## config.mk

```make
export PLATFORM = asap7
export DESIGN_NAME = pointwise_mul_feeder
export DESIGN_NICKNAME = d
export VERILOG_FILES = /design/src/rtl/mont_pkg.sv /design/src/rtl/coef_mul_pipe.sv /design/src/rtl/pointwise_mul_feeder.sv
export SDC_FILE = /design/constraint.sdc
export NUM_CORES = 1
export LEC_CHECK = 0
export BUFFER_PORTS_ARGS = -buffer_cell BUFx2_ASAP7_75t_R
export CORE_UTILIZATION = 50
export CORNER = WC
export CTS_CLUSTER_DIAMETER = 8
export DETAILED_ROUTE_END_ITERATION = 8
export PLACE_DENSITY = 0.73
export SLEW_MARGIN = 10
export SYNTH_ARGS = -nofsm -noshare
export SYNTH_HDL_FRONTEND = slang
export SYNTH_SLANG_ARGS = --single-unit
```

## constraint.sdc

```tcl
# times in ps, capacitances in fF
create_clock -name clk -period 1050 [get_ports clk]
set_input_delay 210 -clock clk [delete_from_list [all_inputs] [get_ports clk]]
set_output_delay 210 -clock clk [all_outputs]
set_load 0.5 [all_outputs]
```

## src/rtl/mont_pkg.sv

```systemverilog
// Shared constants and FSM encoding for the pointwise-multiply path
// (pointwise_mul_feeder and montgomery_reduce).
package mont_pkg;

  localparam int unsigned Q      = 7681;
  localparam int unsigned COEF_W = 13;
  localparam int unsigned PROD_W = 2 * COEF_W;
  localparam int unsigned N      = 256;
  localparam int unsigned ADDR_W = $clog2(N);

  // Modulus at coefficient width, for range comparisons without widening.
  localparam logic [COEF_W-1:0] QCoef = COEF_W'(Q);

  typedef enum logic [1:0] {
    IDLE  = 2'd0,
    ISSUE = 2'd1,
    DRAIN = 2'd2,
    FIN   = 2'd3
  } state_e;

  // True when a coefficient is a valid residue mod Q.
  function automatic logic coef_in_range(input logic [COEF_W-1:0] c);
    return c < QCoef;
  endfunction

endpackage

```

## src/rtl/coef_mul_pipe.sv

```systemverilog
// Registered coefficient multiplier with valid/index sideband.
// Stage 1 captures the operands; the product lands in the output stage.
// With POINTWISE_MUL_PIPE2_EN defined, an extra register sits between the
// multiplier and the output stage (latency +1, throughput unchanged).
module coef_mul_pipe
  import mont_pkg::*;
(
  input  logic              clk,
  input  logic              rst_n,
  input  logic              in_valid,
  input  logic [ADDR_W-1:0] in_idx,
  input  logic [COEF_W-1:0] in_a,
  input  logic [COEF_W-1:0] in_b,
  output logic              out_valid,
  output logic [ADDR_W-1:0] out_idx,
  output logic [PROD_W-1:0] out_prod,
  output logic              pipe_busy
);

  logic              s1_vld_q, s1_vld_d;
  logic [ADDR_W-1:0] s1_idx_q, s1_idx_d;
  logic [COEF_W-1:0] s1_a_q, s1_a_d;
  logic [COEF_W-1:0] s1_b_q, s1_b_d;

  logic              o_vld_q, o_vld_d;
  logic [ADDR_W-1:0] o_idx_q, o_idx_d;
  logic [PROD_W-1:0] o_prod_q, o_prod_d;

  logic [PROD_W-1:0] mul_c;
  // Source feeding the output stage (multiplier or its retiming register).
  logic              src_vld;
  logic [ADDR_W-1:0] src_idx;
  logic [PROD_W-1:0] src_prod;

  // Full-width unsigned product; (Q-1)^2 fits in PROD_W bits.
  assign mul_c = PROD_W'(s1_a_q) * PROD_W'(s1_b_q);

  // Stage 1 next state: operands only load on a valid beat.
  always_comb begin
    s1_vld_d = in_valid;
    s1_idx_d = s1_idx_q;
    s1_a_d   = s1_a_q;
    s1_b_d   = s1_b_q;
    if (in_valid) begin
      s1_idx_d = in_idx;
      s1_a_d   = in_a;
      s1_b_d   = in_b;
    end
  end

  // Stage 1 registers.
  always_ff @(posedge clk or negedge rst_n) begin
    if (!rst_n) begin
      s1_vld_q <= 1'b0;
      s1_idx_q <= '0;
      s1_a_q   <= '0;
      s1_b_q   <= '0;
    end else begin
      s1_vld_q <= s1_vld_d;
      s1_idx_q <= s1_idx_d;
      s1_a_q   <= s1_a_d;
      s1_b_q   <= s1_b_d;
    end
  end

`ifdef POINTWISE_MUL_PIPE2_EN
  logic              s2_vld_q, s2_vld_d;
  logic [ADDR_W-1:0] s2_idx_q, s2_idx_d;
  logic [PROD_W-1:0] s2_prod_q, s2_prod_d;

  // Retiming stage next state after the multiplier.
  always_comb begin
    s2_vld_d  = s1_vld_q;
    s2_idx_d  = s2_idx_q;
    s2_prod_d = s2_prod_q;
    if (s1_vld_q) begin
      s2_idx_d  = s1_idx_q;
      s2_prod_d = mul_c;
    end
  end

  // Retiming stage registers.
  always_ff @(posedge clk or negedge rst_n) begin
    if (!rst_n) begin
      s2_vld_q  <= 1'b0;
      s2_idx_q  <= '0;
      s2_prod_q <= '0;
    end else begin
      s2_vld_q  <= s2_vld_d;
      s2_idx_q  <= s2_idx_d;
      s2_prod_q <= s2_prod_d;
    end
  end

  // Output stage fed from the retiming register.
  always_comb begin
    src_vld   = s2_vld_q;
    src_idx   = s2_idx_q;
    src_prod  = s2_prod_q;
    pipe_busy = s1_vld_q | s2_vld_q;
  end
`else
  // Output stage fed straight from the multiplier.
  always_comb begin
    src_vld   = s1_vld_q;
    src_idx   = s1_idx_q;
    src_prod  = mul_c;
    pipe_busy = s1_vld_q;
  end
`endif

  // Output stage next state: data holds its last value on idle cycles.
  always_comb begin
    o_vld_d  = src_vld;
    o_idx_d  = o_idx_q;
    o_prod_d = o_prod_q;
    if (src_vld) begin
      o_idx_d  = src_idx;
      o_prod_d = src_prod;
    end
  end

  // Output stage registers.
  always_ff @(posedge clk or negedge rst_n) begin
    if (!rst_n) begin
      o_vld_q  <= 1'b0;
      o_idx_q  <= '0;
      o_prod_q <= '0;
    end else begin
      o_vld_q  <= o_vld_d;
      o_idx_q  <= o_idx_d;
      o_prod_q <= o_prod_d;
    end
  end

  assign out_valid = o_vld_q;
  assign out_idx   = o_idx_q;
  assign out_prod  = o_prod_q;

endmodule

```

## src/rtl/pointwise_mul_feeder.sv

```systemverilog
// Streams N coefficient pairs from RAMs A/B through coef_mul_pipe and emits
// one product strobe per index, in order, for montgomery_reduce.
// Optional macro POINTWISE_MUL_PIPE2_EN adds a multiplier retiming stage
// (rd_en to prod_valid latency 4 instead of 3).
module pointwise_mul_feeder
  import mont_pkg::*;
(
  input  logic              clk,
  input  logic              rst_n,
  input  logic              start,
  input  logic              hold,
  output logic              rd_en,
  output logic [ADDR_W-1:0] rd_addr,
  input  logic [COEF_W-1:0] rd_data_a,
  input  logic [COEF_W-1:0] rd_data_b,
  output logic [PROD_W-1:0] prod,
  output logic              prod_valid,
  output logic [ADDR_W-1:0] prod_idx,
  output logic              busy,
  output logic              done,
  output logic              err
);

  localparam logic [ADDR_W-1:0] LastAddr = ADDR_W'(N - 1);

  state_e            state_q, state_d;
  logic [ADDR_W-1:0] cnt_q, cnt_d;
  logic              err_q, err_d;
  // Marks the cycle in which RAM data for an issued read is present.
  logic              rd_vld_q, rd_vld_d;
  logic [ADDR_W-1:0] rd_idx_q, rd_idx_d;

  logic              issue_c;
  logic              pipe_busy;
  logic              start_ok;

  assign start_ok = (state_q == IDLE) && start;

  // FSM and address counter next state.
  always_comb begin
    state_d = state_q;
    cnt_d   = cnt_q;
    issue_c = 1'b0;
    unique case (state_q)
      IDLE: begin
        if (start) begin
          state_d = ISSUE;
          cnt_d   = '0;
        end
      end
      ISSUE: begin
        if (!hold) begin
          issue_c = 1'b1;
          if (cnt_q == LastAddr) begin
            state_d = DRAIN;
            cnt_d   = '0;
          end else begin
            cnt_d = cnt_q + ADDR_W'(1);
          end
        end
      end
      // The output stage is excluded so done lands right after the last product.
      DRAIN: begin
        if (!rd_vld_q && !pipe_busy) begin
          state_d = FIN;
        end
      end
      FIN: begin
        state_d = IDLE;
      end
      default: begin
        state_d = IDLE;
      end
    endcase
  end

  // Read-return tracking and sticky range-error flag next state.
  always_comb begin
    rd_vld_d = issue_c;
    rd_idx_d = issue_c ? cnt_q : rd_idx_q;
    err_d    = err_q;
    if (start_ok) begin
      err_d = 1'b0;
    end else if (rd_vld_q &&
                 (!coef_in_range(rd_data_a) || !coef_in_range(rd_data_b))) begin
      err_d = 1'b1;
    end
  end

  // Control state registers.
  always_ff @(posedge clk or negedge rst_n) begin
    if (!rst_n) begin
      state_q  <= IDLE;
      cnt_q    <= '0;
      err_q    <= 1'b0;
      rd_vld_q <= 1'b0;
      rd_idx_q <= '0;
    end else begin
      state_q  <= state_d;
      cnt_q    <= cnt_d;
      err_q    <= err_d;
      rd_vld_q <= rd_vld_d;
      rd_idx_q <= rd_idx_d;
    end
  end

  coef_mul_pipe u_mul (
    .clk       (clk),
    .rst_n     (rst_n),
    .in_valid  (rd_vld_q),
    .in_idx    (rd_idx_q),
    .in_a      (rd_data_a),
    .in_b      (rd_data_b),
    .out_valid (prod_valid),
    .out_idx   (prod_idx),
    .out_prod  (prod),
    .pipe_busy (pipe_busy)
  );

  assign rd_en   = issue_c;
  assign rd_addr = cnt_q;
  assign busy    = (state_q == ISSUE) || (state_q == DRAIN);
  assign done    = (state_q == FIN);
  assign err     = err_q;

endmodule

```

# After elaboration in Yosys (flattened, before gate mapping)
# Index checks and enable logic that the tools add are counted.
# classes
n_addsub	1
mul	1
div	0
order_cmp	2
eq_ne	8
n_shift	0
mux	13
bitwise	0
n_reduce_logical	14
# ops
cell	count
< comparator 13 bit, second input constant	2
multiplier 13 x 13 -> 26 bit	1
2-to-1 mux 8 bit	3
case mux 8 bit (2 select lines)	1
adder 8 x 1 -> 8 bit, second input constant	1
equality test 8 bit, second input constant	1
2-to-1 mux 2 bit	4
!= test 2 bit, second input constant	4
case mux 2 bit (4 select lines)	1
equality test 2 bit, second input constant	2
logical NOT 1 bit	4
2-to-1 mux 1 bit	4
AND reduction 4 bit	1
nonzero test 2 bit	2
logical AND 1 bit	3
AND reduction 3 bit	1
equality test 2 x 1 -> 1 bit, second input constant	1
logical NOT 2 bit	1
logical OR 1 bit	2
# word_totals
regBits	90
latch_bits	0
ramBits	0
romBits	0
input_bits	30
output_inout_bits	47
wordCells	51
memories	0

# Longest topological paths before layout
# Gate-level depths: netlist of run 1.
# depth
depth_word	6
mapped_depth	21
ltp_nobuf	19

# By module
# A second synthesis of run 1 with hierarchy kept.
# hier_totals
hier_cells	1152
area_unflattened_um2	138.146
# by_module_without_submodules
module	n_inst	cells_per_inst	area_per_inst_um2
coef_mul_pipe	1	1038	122.312
pointwise_mul_feeder	1	114	15.834

# Least setup slack after synthesis of run 1
# Ideal clock, no wire load.
# synth_timing
path_type	reg2reg
startpoint	reg u_mul.s1_a_q[11]
endpoint	reg u_mul.o_prod_q[21] (netlist: u_mul.out_prod[21])
setup_time_ps	33.0
arrival_ps	1145.6
required_ps	1017.0
setup_slack_ps	-128.6
stages_incl_launch_ff	22
n_path_buf	3
cell_sequence	DFFASRHQNx1 > BUFx2 > BUFx2 > NOR2x1 > FAx1 > INVx1 > FAx1 > INVx1 > FAx1 > INVx1 > FAx1 > INVx1 > FAx1 > XOR2x2 > NAND2x1 > OR2x2 > AO21x1 > OA211x2 > OAI21x1 > AO21x1 > OA211x2 > BUFx3
# synth_between
elab_chain_len	1
# synth_rtl
item	line_no	text
start: declaration	coef_mul_pipe.sv:22	logic [COEF_W-1:0] s1_a_q, s1_a_d;
start signal: assignment	coef_mul_pipe.sv:56	s1_a_q <= '0;
start signal: assignment	coef_mul_pipe.sv:61	s1_a_q <= s1_a_d;
multiplier 13 x 13 -> 26 bit	coef_mul_pipe.sv:36	assign mul_c = PROD_W'(s1_a_q) * PROD_W'(s1_b_q);
end signal: assignment	coef_mul_pipe.sv:132	o_prod_q <= o_prod_d;
end: declaration	coef_mul_pipe.sv:27	logic [PROD_W-1:0] o_prod_q, o_prod_d;
# Every way passes these cells.
# A chain may end at the register's enable or synchronous reset.

# Worst setup path after layout of run 1
# layout_timing
startpoint	reg u_mul.s1_a_q[7]
endpoint	reg u_mul.o_prod_q[23] (netlist: u_mul.out_prod[23])
# The elaborated chain is that of the path after synthesis.

==> results by group, run 1 <==
Status
  • Status: complete, but fails checks
  • Failing checks: setup timing

Critical path
  • Crit Path Class: reg -> reg
  • Critical Path End Type: register
  • Critical path startpoint category: register
  • CP max FO: 5
  • R2R cell count: 22
  • R2r setup slk: -36 ps
  • WP data required: 1127 ps
  • RR Endpoint: u_mul.out_prod[23]$_DFFE_PN0P_
  • Crit path DAT: 1162 ps
  • Reg-to-reg startpoint: u_mul.s1_a_q[7]$_DFFE_PN0P_

Timing
  • Worst slew pin tran: 244 ps
  • Final Critical Period: 1086 ps
  • Fin. max-slew vios: 0
  • RSZ-0062 raised after global routing: true
  • Count of final hold-check violations: 0
  • Crit share post-route: 103%
  • Post-Route Setup TNS: -282 ps
  • Worst Skew: 9.58 ps
  • Upper clock frequency limit: 921 MHz
  • Slew HR: 23.7%
  • Final setup viols: 12
  • Final worst slack: -35.6 ps

Route
  • # DRC: 0
  • Drt total wl: 2510 µm
  • Antenna Violating Nets Remaining: 0
  • First-pass DRT Iterations: 4
  • Initial DRC count: 215
  • DR WL/cell: 1.61 µm
  • Vias: 9760
  • Vias per cell: 6.24

Die
  • Core area: 276 µm²
  • Initial Utilization: 51.3%
  • Io pins: 77
  • Die area: 354 µm²
  • Die width: 18.8 µm
  • Die H: 18.8 µm
  • Row count: 61

Synth
  • Register area share after synthesis: 24.1%
  • Ys Warns: 1
  • Cell variety after synth: 36
  • #FFs+latches synth: 90
  • Synthesized area: 141 µm²
  • Post-Synthesis Cells: 1176
  • Syn Area/Cell: 0.120 µm²

Worst hold path
  • Hold EP: u_mul.out_prod[0]$_DFFE_PN0P_
  • Hold-critical path depth: 1
  • Worst hold start: u_mul.out_prod[0]$_DFFE_PN0P_
  • Hold WC Path Type: reg -> reg

Layout
  • Fin nets: 1584
  • Antenna diode count: 0
  • Most frequent cells in the layout: INVx1 (258), BUFx2 (170), NOR2x1 (164)
  • Finished Core Util: 60.0%
  • Area growth, synth to finish: 17.0%
  • Most common cell after layout, fill and taps aside: INVx1
  • Fillers: 1508
  • Share of layout cells above drive strength 1: 35.0%
  • Cell area after layout: 165 µm²

Global routing
  • Largest net degree at the start of global routing: 62
  • Overflow after GRT: 0
  • First-pass GRT wire length: 4330 µm
  • Vias in the first global route: 9347
  • GRT Total Usage: 8.98%

Clock network
  • Clk root buf: BUFx4
  • Clock Sinks: 90
  • CTS Buf Count: 9
  • CTS tree: built
  • Clock Latency Late Sink: 102 ps
  • Max Buffers Root-to-Sink: 2
  • H-Tree Depth: 3
  • Register clock-pin slew on the reported worst setup and hold paths: 51 ps

Place
  • DPL Wire Length: 2110 µm
  • Placed Area: 160 µm²
  • RePlAce Congestion: 0.569
  • Port bufs: 76
  • Pre-CTS WS: -52.1 ps

Flow run
  • Max Cap Violations: 0
worst max path at each step:
stage	start	to	slack, ps	depth (start not counted)
2_1_floorplan	u_mul.s1_a_q[0]$_DFFE_PN0P_	u_mul.out_prod[21]$_DFFE_PN0P_	-88	21
3_3_place_gp	u_mul.s1_b_q[2]$_DFFE_PN0P_	u_mul.out_prod[21]$_DFFE_PN0P_	-38	19
3_5_place_dp	u_mul.s1_b_q[2]$_DFFE_PN0P_	u_mul.out_prod[17]$_DFFE_PN0P_	-52	19
4_1_cts	u_mul.s1_a_q[7]$_DFFE_PN0P_	u_mul.out_prod[20]$_DFFE_PN0P_	-29	20
5_1_grt	u_mul.s1_b_q[3]$_DFFE_PN0P_	u_mul.out_prod[17]$_DFFE_PN0P_	-85	21
6_report	u_mul.s1_a_q[7]$_DFFE_PN0P_	u_mul.out_prod[23]$_DFFE_PN0P_	-36	22
cells in the mapped netlist:
cell type	number	area (µm²)
INVx1	261	11.4
NOR2x1	169	14.8
FAx1	116	23.7
DFFASRHQNx1	90	34.1
BUFx2	67	4.88
NAND2x1	57	4.99
XNOR2x2	54	8.66
AO21x1	47	4.11
OA21x2	44	4.49
AND2x2	41	3.59
OR2x2	37	3.24
OR3x1	32	2.80
OAI21x1	27	3.15
XOR2x2	26	4.17
MAJx2	24	3.15
OR4x1	14	1.43
AND3x1	11	0.962
OA211x2	11	1.28
AOI21x1	8	0.933
AND4x1	6	0.612
AO221x1	5	0.729
BUFx6f	3	0.437
NOR3x1	3	0.481
OA31x2	3	0.656
XNOR2x1	3	0.525
AND5x1	2	0.233
AO22x1	2	0.262
AO32x1	2	0.233
AOI211x1	2	0.350
BUFx3	2	0.175
OR5x1	2	0.233
AND3x2	1	0.102
AO31x2	1	0.233
AO33x2	1	0.146
OA22x2	1	0.146
TIEHIx1	1	0.0437
kinds of logic (layout without fill, tap and decap cells):
family / count (synthesis) / in the layout / synth area share [%]
AO/OA/AOI/OAI: 154 / 154 / 11.8
XOR/XNOR: 83 / 83 / 9.44
adder cells (fa/ha/maj): 140 / 140 / 19.0
buffers and inverters: 333 / 511 / 12.0
flip-flops: 90 / 90 / 24.1
other: 1 / 90 / 0.0309
AND/OR/NAND/NOR: 375 / 375 / 23.6
sequential cells by signal, summed over array words and instances (netlist names), 2 cells and up:
register / flops
u_mul.s1_a_q: 13
u_mul.out_idx: 8
rd_idx_q: 8
u_mul.s1_b_q: 13
u_mul.out_prod: 26
state_q: 2
u_mul.s1_idx_q: 8
rd_addr: 8
layout make-up:
type	count	area (µm²)	area share (%)
sequential	90	34.1	20.6
inverter	261	11.5	6.94
timing repair buffer	234	19.2	11.6
tap	122	3.56	2.15
multi-input combinational	752	90.9	54.9
tie	90	3.94	2.38
clock inverter	7	1.33	0.802
clock buffer	9	0.919	0.555
worst max-delay path, cell delays in order, from the launching register on:
cell and delay [ps]:
DFFASRHQNx1 121, BUFx2 55, BUFx2 40, NOR2x1 26, FAx1 64, INVx1 29
FAx1 85, INVx1 37, FAx1 59, INVx1 27, FAx1 87, INVx1 31
FAx1 72, BUFx3 45, OR2x2 33, MAJx2 34, INVx1 15, AO21x1 38
AO21x1 33, AO21x1 34, OR3x1 49, AOI21x1 20, OR3x1 24
timing repair:
item | CTS | global route
hold buffers | 0 | 0
setup buffers | 27 | 6
setup endpoints to repair | 13 | 16
endpoints found under the hold margin | 0 | 0
cloned | 1 | 0
resized for setup | 12 | 6
pin swaps | 27 | 13
routing by layer:
| layer | routed length [µm] | track usage, % |
|---|---|---|
| M5 | 34 | 1.37 |
| M6 | 0 | 0 |
| M3 | 1270 | 18.3 |
| M7 | 0 | 0 |
| M2 | 975 | 22.3 |
| M4 | 233 | 1.84 |
metrics by stage:
step,hold WS (ps),cells
floorplan,79.0,1265
global placement,82.5,1515
detailed placement,83.7,1515
CTS,82.8,1559
global route,86.0,1565
finish,83.0,1565
Power of run 1 is left out: the tool's default activity adds up to more than one toggle a clock period on the data nets, which glitch-free logic cannot reach.
==> run 2, diff against run 1 <==
--- a/config.mk
+++ b/config.mk
@@ -14,4 +14,6 @@
 export SLEW_MARGIN = 10
 export SYNTH_ARGS = -nofsm -noshare
 export SYNTH_HDL_FRONTEND = slang
+export SYNTH_HIERARCHICAL = 1
+export SYNTH_MINIMUM_KEEP_SIZE = 0
 export SYNTH_SLANG_ARGS = --single-unit
==> results by group, run 2 <==
Global routing
  • Largest net degree at the start of global routing: 62
  • Overflow after GRT: 0
  • Vias in the first global route: 9163
  • GRT Total Usage: 9.52%
  • First-pass GRT wire length: 4350 µm

Clock network
  • Clock Latency Late Sink: 104 ps
  • Clock Sinks: 90
  • H-Tree Depth: 3
  • CTS tree: built
  • Clk root buf: BUFx4
  • CTS Buf Count: 9
  • Register clock-pin slew on the reported worst setup and hold paths: 50 ps
  • Max Buffers Root-to-Sink: 2
  • Cts hold-fix bufs: 0

Route
  • # DRC: 0
  • Drt total wl: 2590 µm
  • DR WL/cell: 1.65 µm
  • Antenna Violating Nets Remaining: 0
  • First-pass DRT Iterations: 4
  • Vias: 9659
  • Initial DRC count: 209
  • Vias per cell: 6.16

Timing
  • Final setup viols: 13
  • Worst hold slack: 85.3 ps
  • Final Critical Period: 1188 ps
  • Slew HR: 26.0%
  • Fin. max-slew vios: 0
  • Worst slew pin tran: 237 ps
  • Upper clock frequency limit: 842 MHz
  • RSZ-0062 raised after global routing: true
  • Crit share post-route: 113%
  • Worst Skew: 11.5 ps
  • Final worst slack: -138 ps
  • Count of final hold-check violations: 0

Pwr
  • Power per cell area: 5380 nW/µm²
  • Combinational share of power: 81.4%
  • Clock power frac: 5.9%
  • VDD IR-drop max: 4530 µV
  • Psw: 363 µW
  • Leakage: 1610 nW
  • Sw Ratio: 41.0%
  • Seq pwr share: 12.7%
  • Internal power: 521 µW
  • Power Total: 885 µW

Critical path
  • CP peak stage delay: 106 ps
  • Crit path DAT: 1252 ps
  • Most frequent cell on the critical path: FAx1
  • Worst-path cell with the longest stage delay: DFFASRHQNx1
  • Critical path startpoint category: register
  • Buf/Inv on CP: 6
  • Crit Path Class: reg -> reg
  • Crit path max-delay family: compound AO/OA/AOI/OAI gates
  • WP data required: 1115 ps
  • CP max FO: 17
  • Critical Path End Type: register

Die
  • Die H: 18.6 µm
  • Row count: 61
  • Die width: 18.6 µm
  • Io pins: 77
  • Core area: 273 µm²
  • Die area: 347 µm²
  • Initial Utilization: 50.6%

Synth
  • Post-Synthesis Cells: 1152
  • Synthesized area: 138 µm²
  • Commonest cells post-synth: INVx1 (267), NOR2x1 (195), FAx1 (118)
  • Post-synth ARST share: 100%
  • Synth Flop Type: DFFASRHQNx1
  • Yosys top cell area share: 24.7%
  • Synth top area cells: DFFASRHQNx1 (25%), FAx1 (17%), NOR2x1 (12%)
  • Cell variety after synth: 35
  • Syn Area/Cell: 0.120 µm²
  • Ys Warns: 33
  • Count leader, synth: INVx1
  • Leading area contributor after synthesis: DFFASRHQNx1
  • Register area share after synthesis: 24.7%
  • #FFs+latches synth: 90

Status
  • Status: complete, but fails checks
  • Failing checks: setup timing

Place
  • DPL Wire Length: 2150 µm
  • Post-Place Cells: 1519
  • RePlAce Congestion: 0.586
  • Port bufs: 76

Layout
  • Sequential Area: 34.1 µm²
  • Most common cell after layout, fill and taps aside: INVx1
  • Multi-input gate area: 87.4 µm²
  • Fillers: 1441
  • Most frequent cells in the layout: INVx1 (264), BUFx2 (200), NOR2x1 (183)
  • Non-filler instance count after layout: 1569
  • Area growth, synth to finish: 19.2%
  • Antenna diode count: 0
  • Share of layout cells above drive strength 1: 35.7%
  • Fin nets: 1590
  • Max FFs per register: 26

Worst hold path
  • Hold WC Path Type: reg -> reg

Flow run
  • Max Cap Violations: 0
run 2: repair_timing:
action / in CTS / in global routing
pin swaps: 30 / 23
resized for setup: 17 / 24
cloned: 0 / 0
setup buffers: 20 / 15
endpoints found under the setup margin: 15 / 15
run 2: cell families after synthesis:
group	Yosys count	share of synthesized area, %
XOR/XNOR	88	10.2
AO/OA/AOI/OAI	134	10.1
adder cells (fa/ha/maj)	137	19.2
other	2	0.0633
buffers and inverters	340	12.5
flip-flops	90	24.7
AND/OR/NAND/NOR	361	23.2
run 2: stage by stage:
| step | TNS [ps] | utilization [%] | cell area (µm²) | setup WS [ps] |
|---|---|---|---|---|
| detailed placement | -1367 | 58.0 | 158 | -170 |
| CTS | -906 | 59.7 | 163 | -140 |
| global placement | -1023 | 58.0 | 158 | -140 |
| global route | -1474 | 60.3 | 165 | -180 |
| floorplan | -716 | - | 145 | -153 |
| finish | -938 | 60.3 | 165 | -138 |
run 2: power by group through the flow:
| stage | clock (mW) | combinational (mW) | sequential, mW |
|---|---|---|---|
| after floorplan | 0 | 0.541 | 0.112 |
| after CTS | 0.0527 | 0.713 | 0.113 |
| after global routing | 0.0552 | 0.760 | 0.114 |
| after detailed placement | 0 | 0.695 | 0.115 |
| final | 0.0522 | 0.720 | 0.112 |
| after global placement | 0 | 0.688 | 0.115 |
run 2: layout make-up:
cell class / count / share of cell area (%)
tie cells: 90 / 2.39
flip-flops and latches: 90 / 20.7
well taps: 122 / 2.16
inverters: 268 / 7.16
clock buffers: 9 / 0.558
repair buffers: 263 / 13.0
multi-input cells: 720 / 53.1
clock inverters: 7 / 0.912
run 2: routing by layer:
metal / vias to the layer above / GRT usage (%) / wire, µm
M7: - / 0 / 0
M6: 0 / 0 / 0
M5: 0 / 1.86 / 48
M4: 41 / 2.22 / 294
M3: 559 / 18.6 / 1270
M2: 5411 / 24.2 / 973
M1: 3648 / - / -
run 2: path summary, 6_finish.rpt:
kind | cells past startpoint | end | slack [ps] | startpoint
worst max register to register | 26 | u_mul/out_prod[25]$_DFFE_PN0P_ | -138 | u_mul/s1_b_q[2]$_DFFE_PN0P_
worst min register to register | 1 | u_mul/out_prod[0]$_DFFE_PN0P_ | 85 | u_mul/out_prod[0]$_DFFE_PN0P_
worst max-delay path | 26 | u_mul/out_prod[25]$_DFFE_PN0P_ | -138 | u_mul/s1_b_q[2]$_DFFE_PN0P_
min in group asynchronous | 1 | rd_addr[6]$_DFFE_PN0P_ | 136 | rst_n
worst min-delay path | 1 | u_mul/out_prod[0]$_DFFE_PN0P_ | 85 | u_mul/out_prod[0]$_DFFE_PN0P_
max in group asynchronous | 2 | u_mul/out_prod[13]$_DFFE_PN0P_ | 717 | rst_n
run 2: worst reg2reg max path, stage by stage (launching register included):
cell and delay, ps:
DFFASRHQNx1 106, BUFx5 64, NOR2x1 34, XNOR2x2 58, XNOR2x2 47, FAx1 63, INVx1 33, FAx1 78
BUFx3 38, OR3x1 45, INVx1 21, FAx1 33, BUFx2 40, OR3x1 41, AO21x1 36, AND3x1 30
INVx1 20, FAx1 33, MAJx2 52, AOI211x1 32, OAI21x1 26, OA211x2 55, AOI211x1 22, AO21x1 33
AOI211x1 34, OR3x1 54, AOI22x1 22
(Power assumes the default switching activity.)
==> run 3, diff against run 2 <==
--- a/config.mk
+++ b/config.mk
@@ -10,6 +10,7 @@
 export CORNER = WC
 export CTS_CLUSTER_DIAMETER = 8
 export DETAILED_ROUTE_END_ITERATION = 8
+export MAX_ROUTING_LAYER = M5
 export PLACE_DENSITY = 0.73
 export SLEW_MARGIN = 10
 export SYNTH_ARGS = -nofsm -noshare
==> results by group, run 3 (same netlist as run 2, synthesis figures left out) <==
Clock network
  • Cts hold-fix bufs: 0
  • H-Tree Depth: 3
  • Clock Latency Late Sink: 104 ps
  • Max Buffers Root-to-Sink: 2
  • CTS tree: built
  • Register clock-pin slew on the reported worst setup and hold paths: 51 ps
  • Clock Sinks: 90
  • CTS Buf Count: 9
  • Clk root buf: BUFx4

Layout
  • Cell area after layout: 169 µm²
  • Most frequent cells in the layout: INVx1 (264), BUFx2 (220), NOR2x1 (178)
  • Sequential Area: 34.1 µm²
  • Antenna diode count: 0
  • Fillers: 1403
  • Most common cell after layout, fill and taps aside: INVx1
  • Area growth, synth to finish: 22.2%
  • Share of layout cells above drive strength 1: 37.6%
  • Fin nets: 1626
  • Max FFs per register: 26
  • Multi-input gate area: 87.8 µm²

Timing
  • Upper clock frequency limit: 848 MHz
  • Slew HR: 26.4%
  • Final setup viols: 12
  • Worst slew pin tran: 235 ps
  • Count of final hold-check violations: 0
  • Final worst slack: -129 ps
  • Final Critical Period: 1179 ps
  • RSZ-0062 raised after global routing: true
  • Fin. max-slew vios: 0
  • Crit share post-route: 112%
  • Worst Skew: 10.2 ps

Flow run
  • Max Cap Violations: 0

Die
  • Die H: 18.6 µm
  • Initial Utilization: 50.6%
  • Core area: 273 µm²
  • Die width: 18.6 µm
  • Row count: 61
  • Io pins: 77
  • Die area: 347 µm²

Critical path
  • R2R cell count: 25
  • Crit path max-delay family: adder cells
  • Crit Path Class: reg -> reg
  • RR Endpoint: u_mul/out_prod[21]$_DFFE_PN0P_
  • WP data required: 1124 ps
  • Buf/Inv on CP: 6
  • Worst-path cell with the longest stage delay: DFFASRHQNx1
  • Critical Path End Type: register
  • Reg-to-reg startpoint: u_mul/s1_b_q[1]$_DFFE_PN0P_
  • CP peak stage delay: 120 ps
  • Critical path startpoint category: register
  • CP max FO: 4
  • Most frequent cell on the critical path: FAx1
  • R2r setup slk: -129 ps
  • Crit path DAT: 1253 ps

Worst hold path
  • Hold EP: u_mul/out_prod[0]$_DFFE_PN0P_
  • Hold-critical path depth: 1
  • Worst hold start: u_mul/out_prod[0]$_DFFE_PN0P_
  • Hold WC Path Type: reg -> reg

Route
  • # DRC: 0
  • Vias: 9898
  • First-pass DRT Iterations: 4
  • Drt total wl: 2660 µm
  • Vias per cell: 6.17
  • Initial DRC count: 260
  • Antenna Violating Nets Remaining: 0
  • DR WL/cell: 1.66 µm

Place
  • Port bufs: 76
  • Pre-CTS WS: -165 ps
  • RePlAce Congestion: 0.640
  • Placed Area: 158 µm²
  • DPL Wire Length: 2140 µm

Pwr
  • Leakage: 1670 nW
  • VDD IR-drop max: 4950 µV
  • Power per cell area: 5330 nW/µm²

Global routing
  • First-pass GRT wire length: 4410 µm
  • GRT Total Usage: 12.6%
  • Overflow after GRT: 0
  • Largest net degree at the start of global routing: 62
  • Vias in the first global route: 9319

Status
  • Failing checks: setup timing
  • Status: complete, but fails checks
-- run 3: cell type report --
| cell class | count | area share [%] |
|---|---|---|
| tie cells | 90 | 2.33 |
| clock buffers | 9 | 0.544 |
| repair buffers | 299 | 14.7 |
| inverters | 268 | 6.99 |
| flip-flops and latches | 90 | 20.2 |
| multi-input cells | 720 | 52.0 |
| well taps | 122 | 2.11 |
| clock inverters | 7 | 1.13 |
-- run 3: how the worst max path moves through the flow --
stage	from	end	slack, ps	cells past startpoint
detailed placement	u_mul/s1_b_q[3]$_DFFE_PN0P_	u_mul/out_prod[25]$_DFFE_PN0P_	-165	24
floorplan	u_mul/s1_b_q[3]$_DFFE_PN0P_	u_mul/out_prod[23]$_DFFE_PN0P_	-153	25
global route	u_mul/s1_b_q[1]$_DFFE_PN0P_	u_mul/out_prod[25]$_DFFE_PN0P_	-171	25
finish	u_mul/s1_b_q[1]$_DFFE_PN0P_	u_mul/out_prod[21]$_DFFE_PN0P_	-129	25
global placement	u_mul/s1_b_q[3]$_DFFE_PN0P_	u_mul/out_prod[25]$_DFFE_PN0P_	-140	24
CTS	u_mul/s1_b_q[1]$_DFFE_PN0P_	u_mul/out_prod[25]$_DFFE_PN0P_	-125	25
-- run 3: metal layers --
metal  track usage [%]  vias to the layer above  wire length, µm
M7                   -                        -                0
M6                   -                        0                0
M5                1.74                        0               45
M4                2.05                       32              286
M3                18.9                      564             1320
M2                24.8                     5585             1020
M1                   -                     3717                -
-- run 3: worst register-to-register path, delay by kind of cell, from the launching register on --
| family | cells | stage delay (ps) |
|---|---|---|
| flip-flops | 1 | 120 |
| buffers and inverters | 6 | 193 |
| XOR/XNOR | 2 | 115 |
| adder cells (fa/ha/maj) | 6 | 366 |
| AO/OA/AOI/OAI | 8 | 264 |
| AND/OR/NAND/NOR | 3 | 93 |
-- run 3: what timing repair did --
item,CTS,global route
resized for setup,28,35
setup buffers,28,43
pin swaps,37,32
cloned,0,1
setup endpoints to repair,14,15
-- run 3: report_power, final --
group | switching [mW] | internal [mW] | total, mW
combinational | 0.322 | 0.412 | 0.735
sequential | 0.0109 | 0.101 | 0.112
clock | 0.0344 | 0.0172 | 0.0517
total | 0.368 | 0.530 | 0.899
-- run 3: through the flow --
step	hold WS, ps	total power, mW	setup TNS, ps	util (%)	instances
floorplan	79.5	0.653	-716	-	1240
global placement	83.9	0.802	-1020	58.0	1519
detailed placement	84.0	0.809	-1345	58.0	1519
CTS	83.1	0.887	-901	60.2	1563
global route	89.0	0.942	-1447	61.8	1605
finish	82.3	0.899	-918	61.8	1605
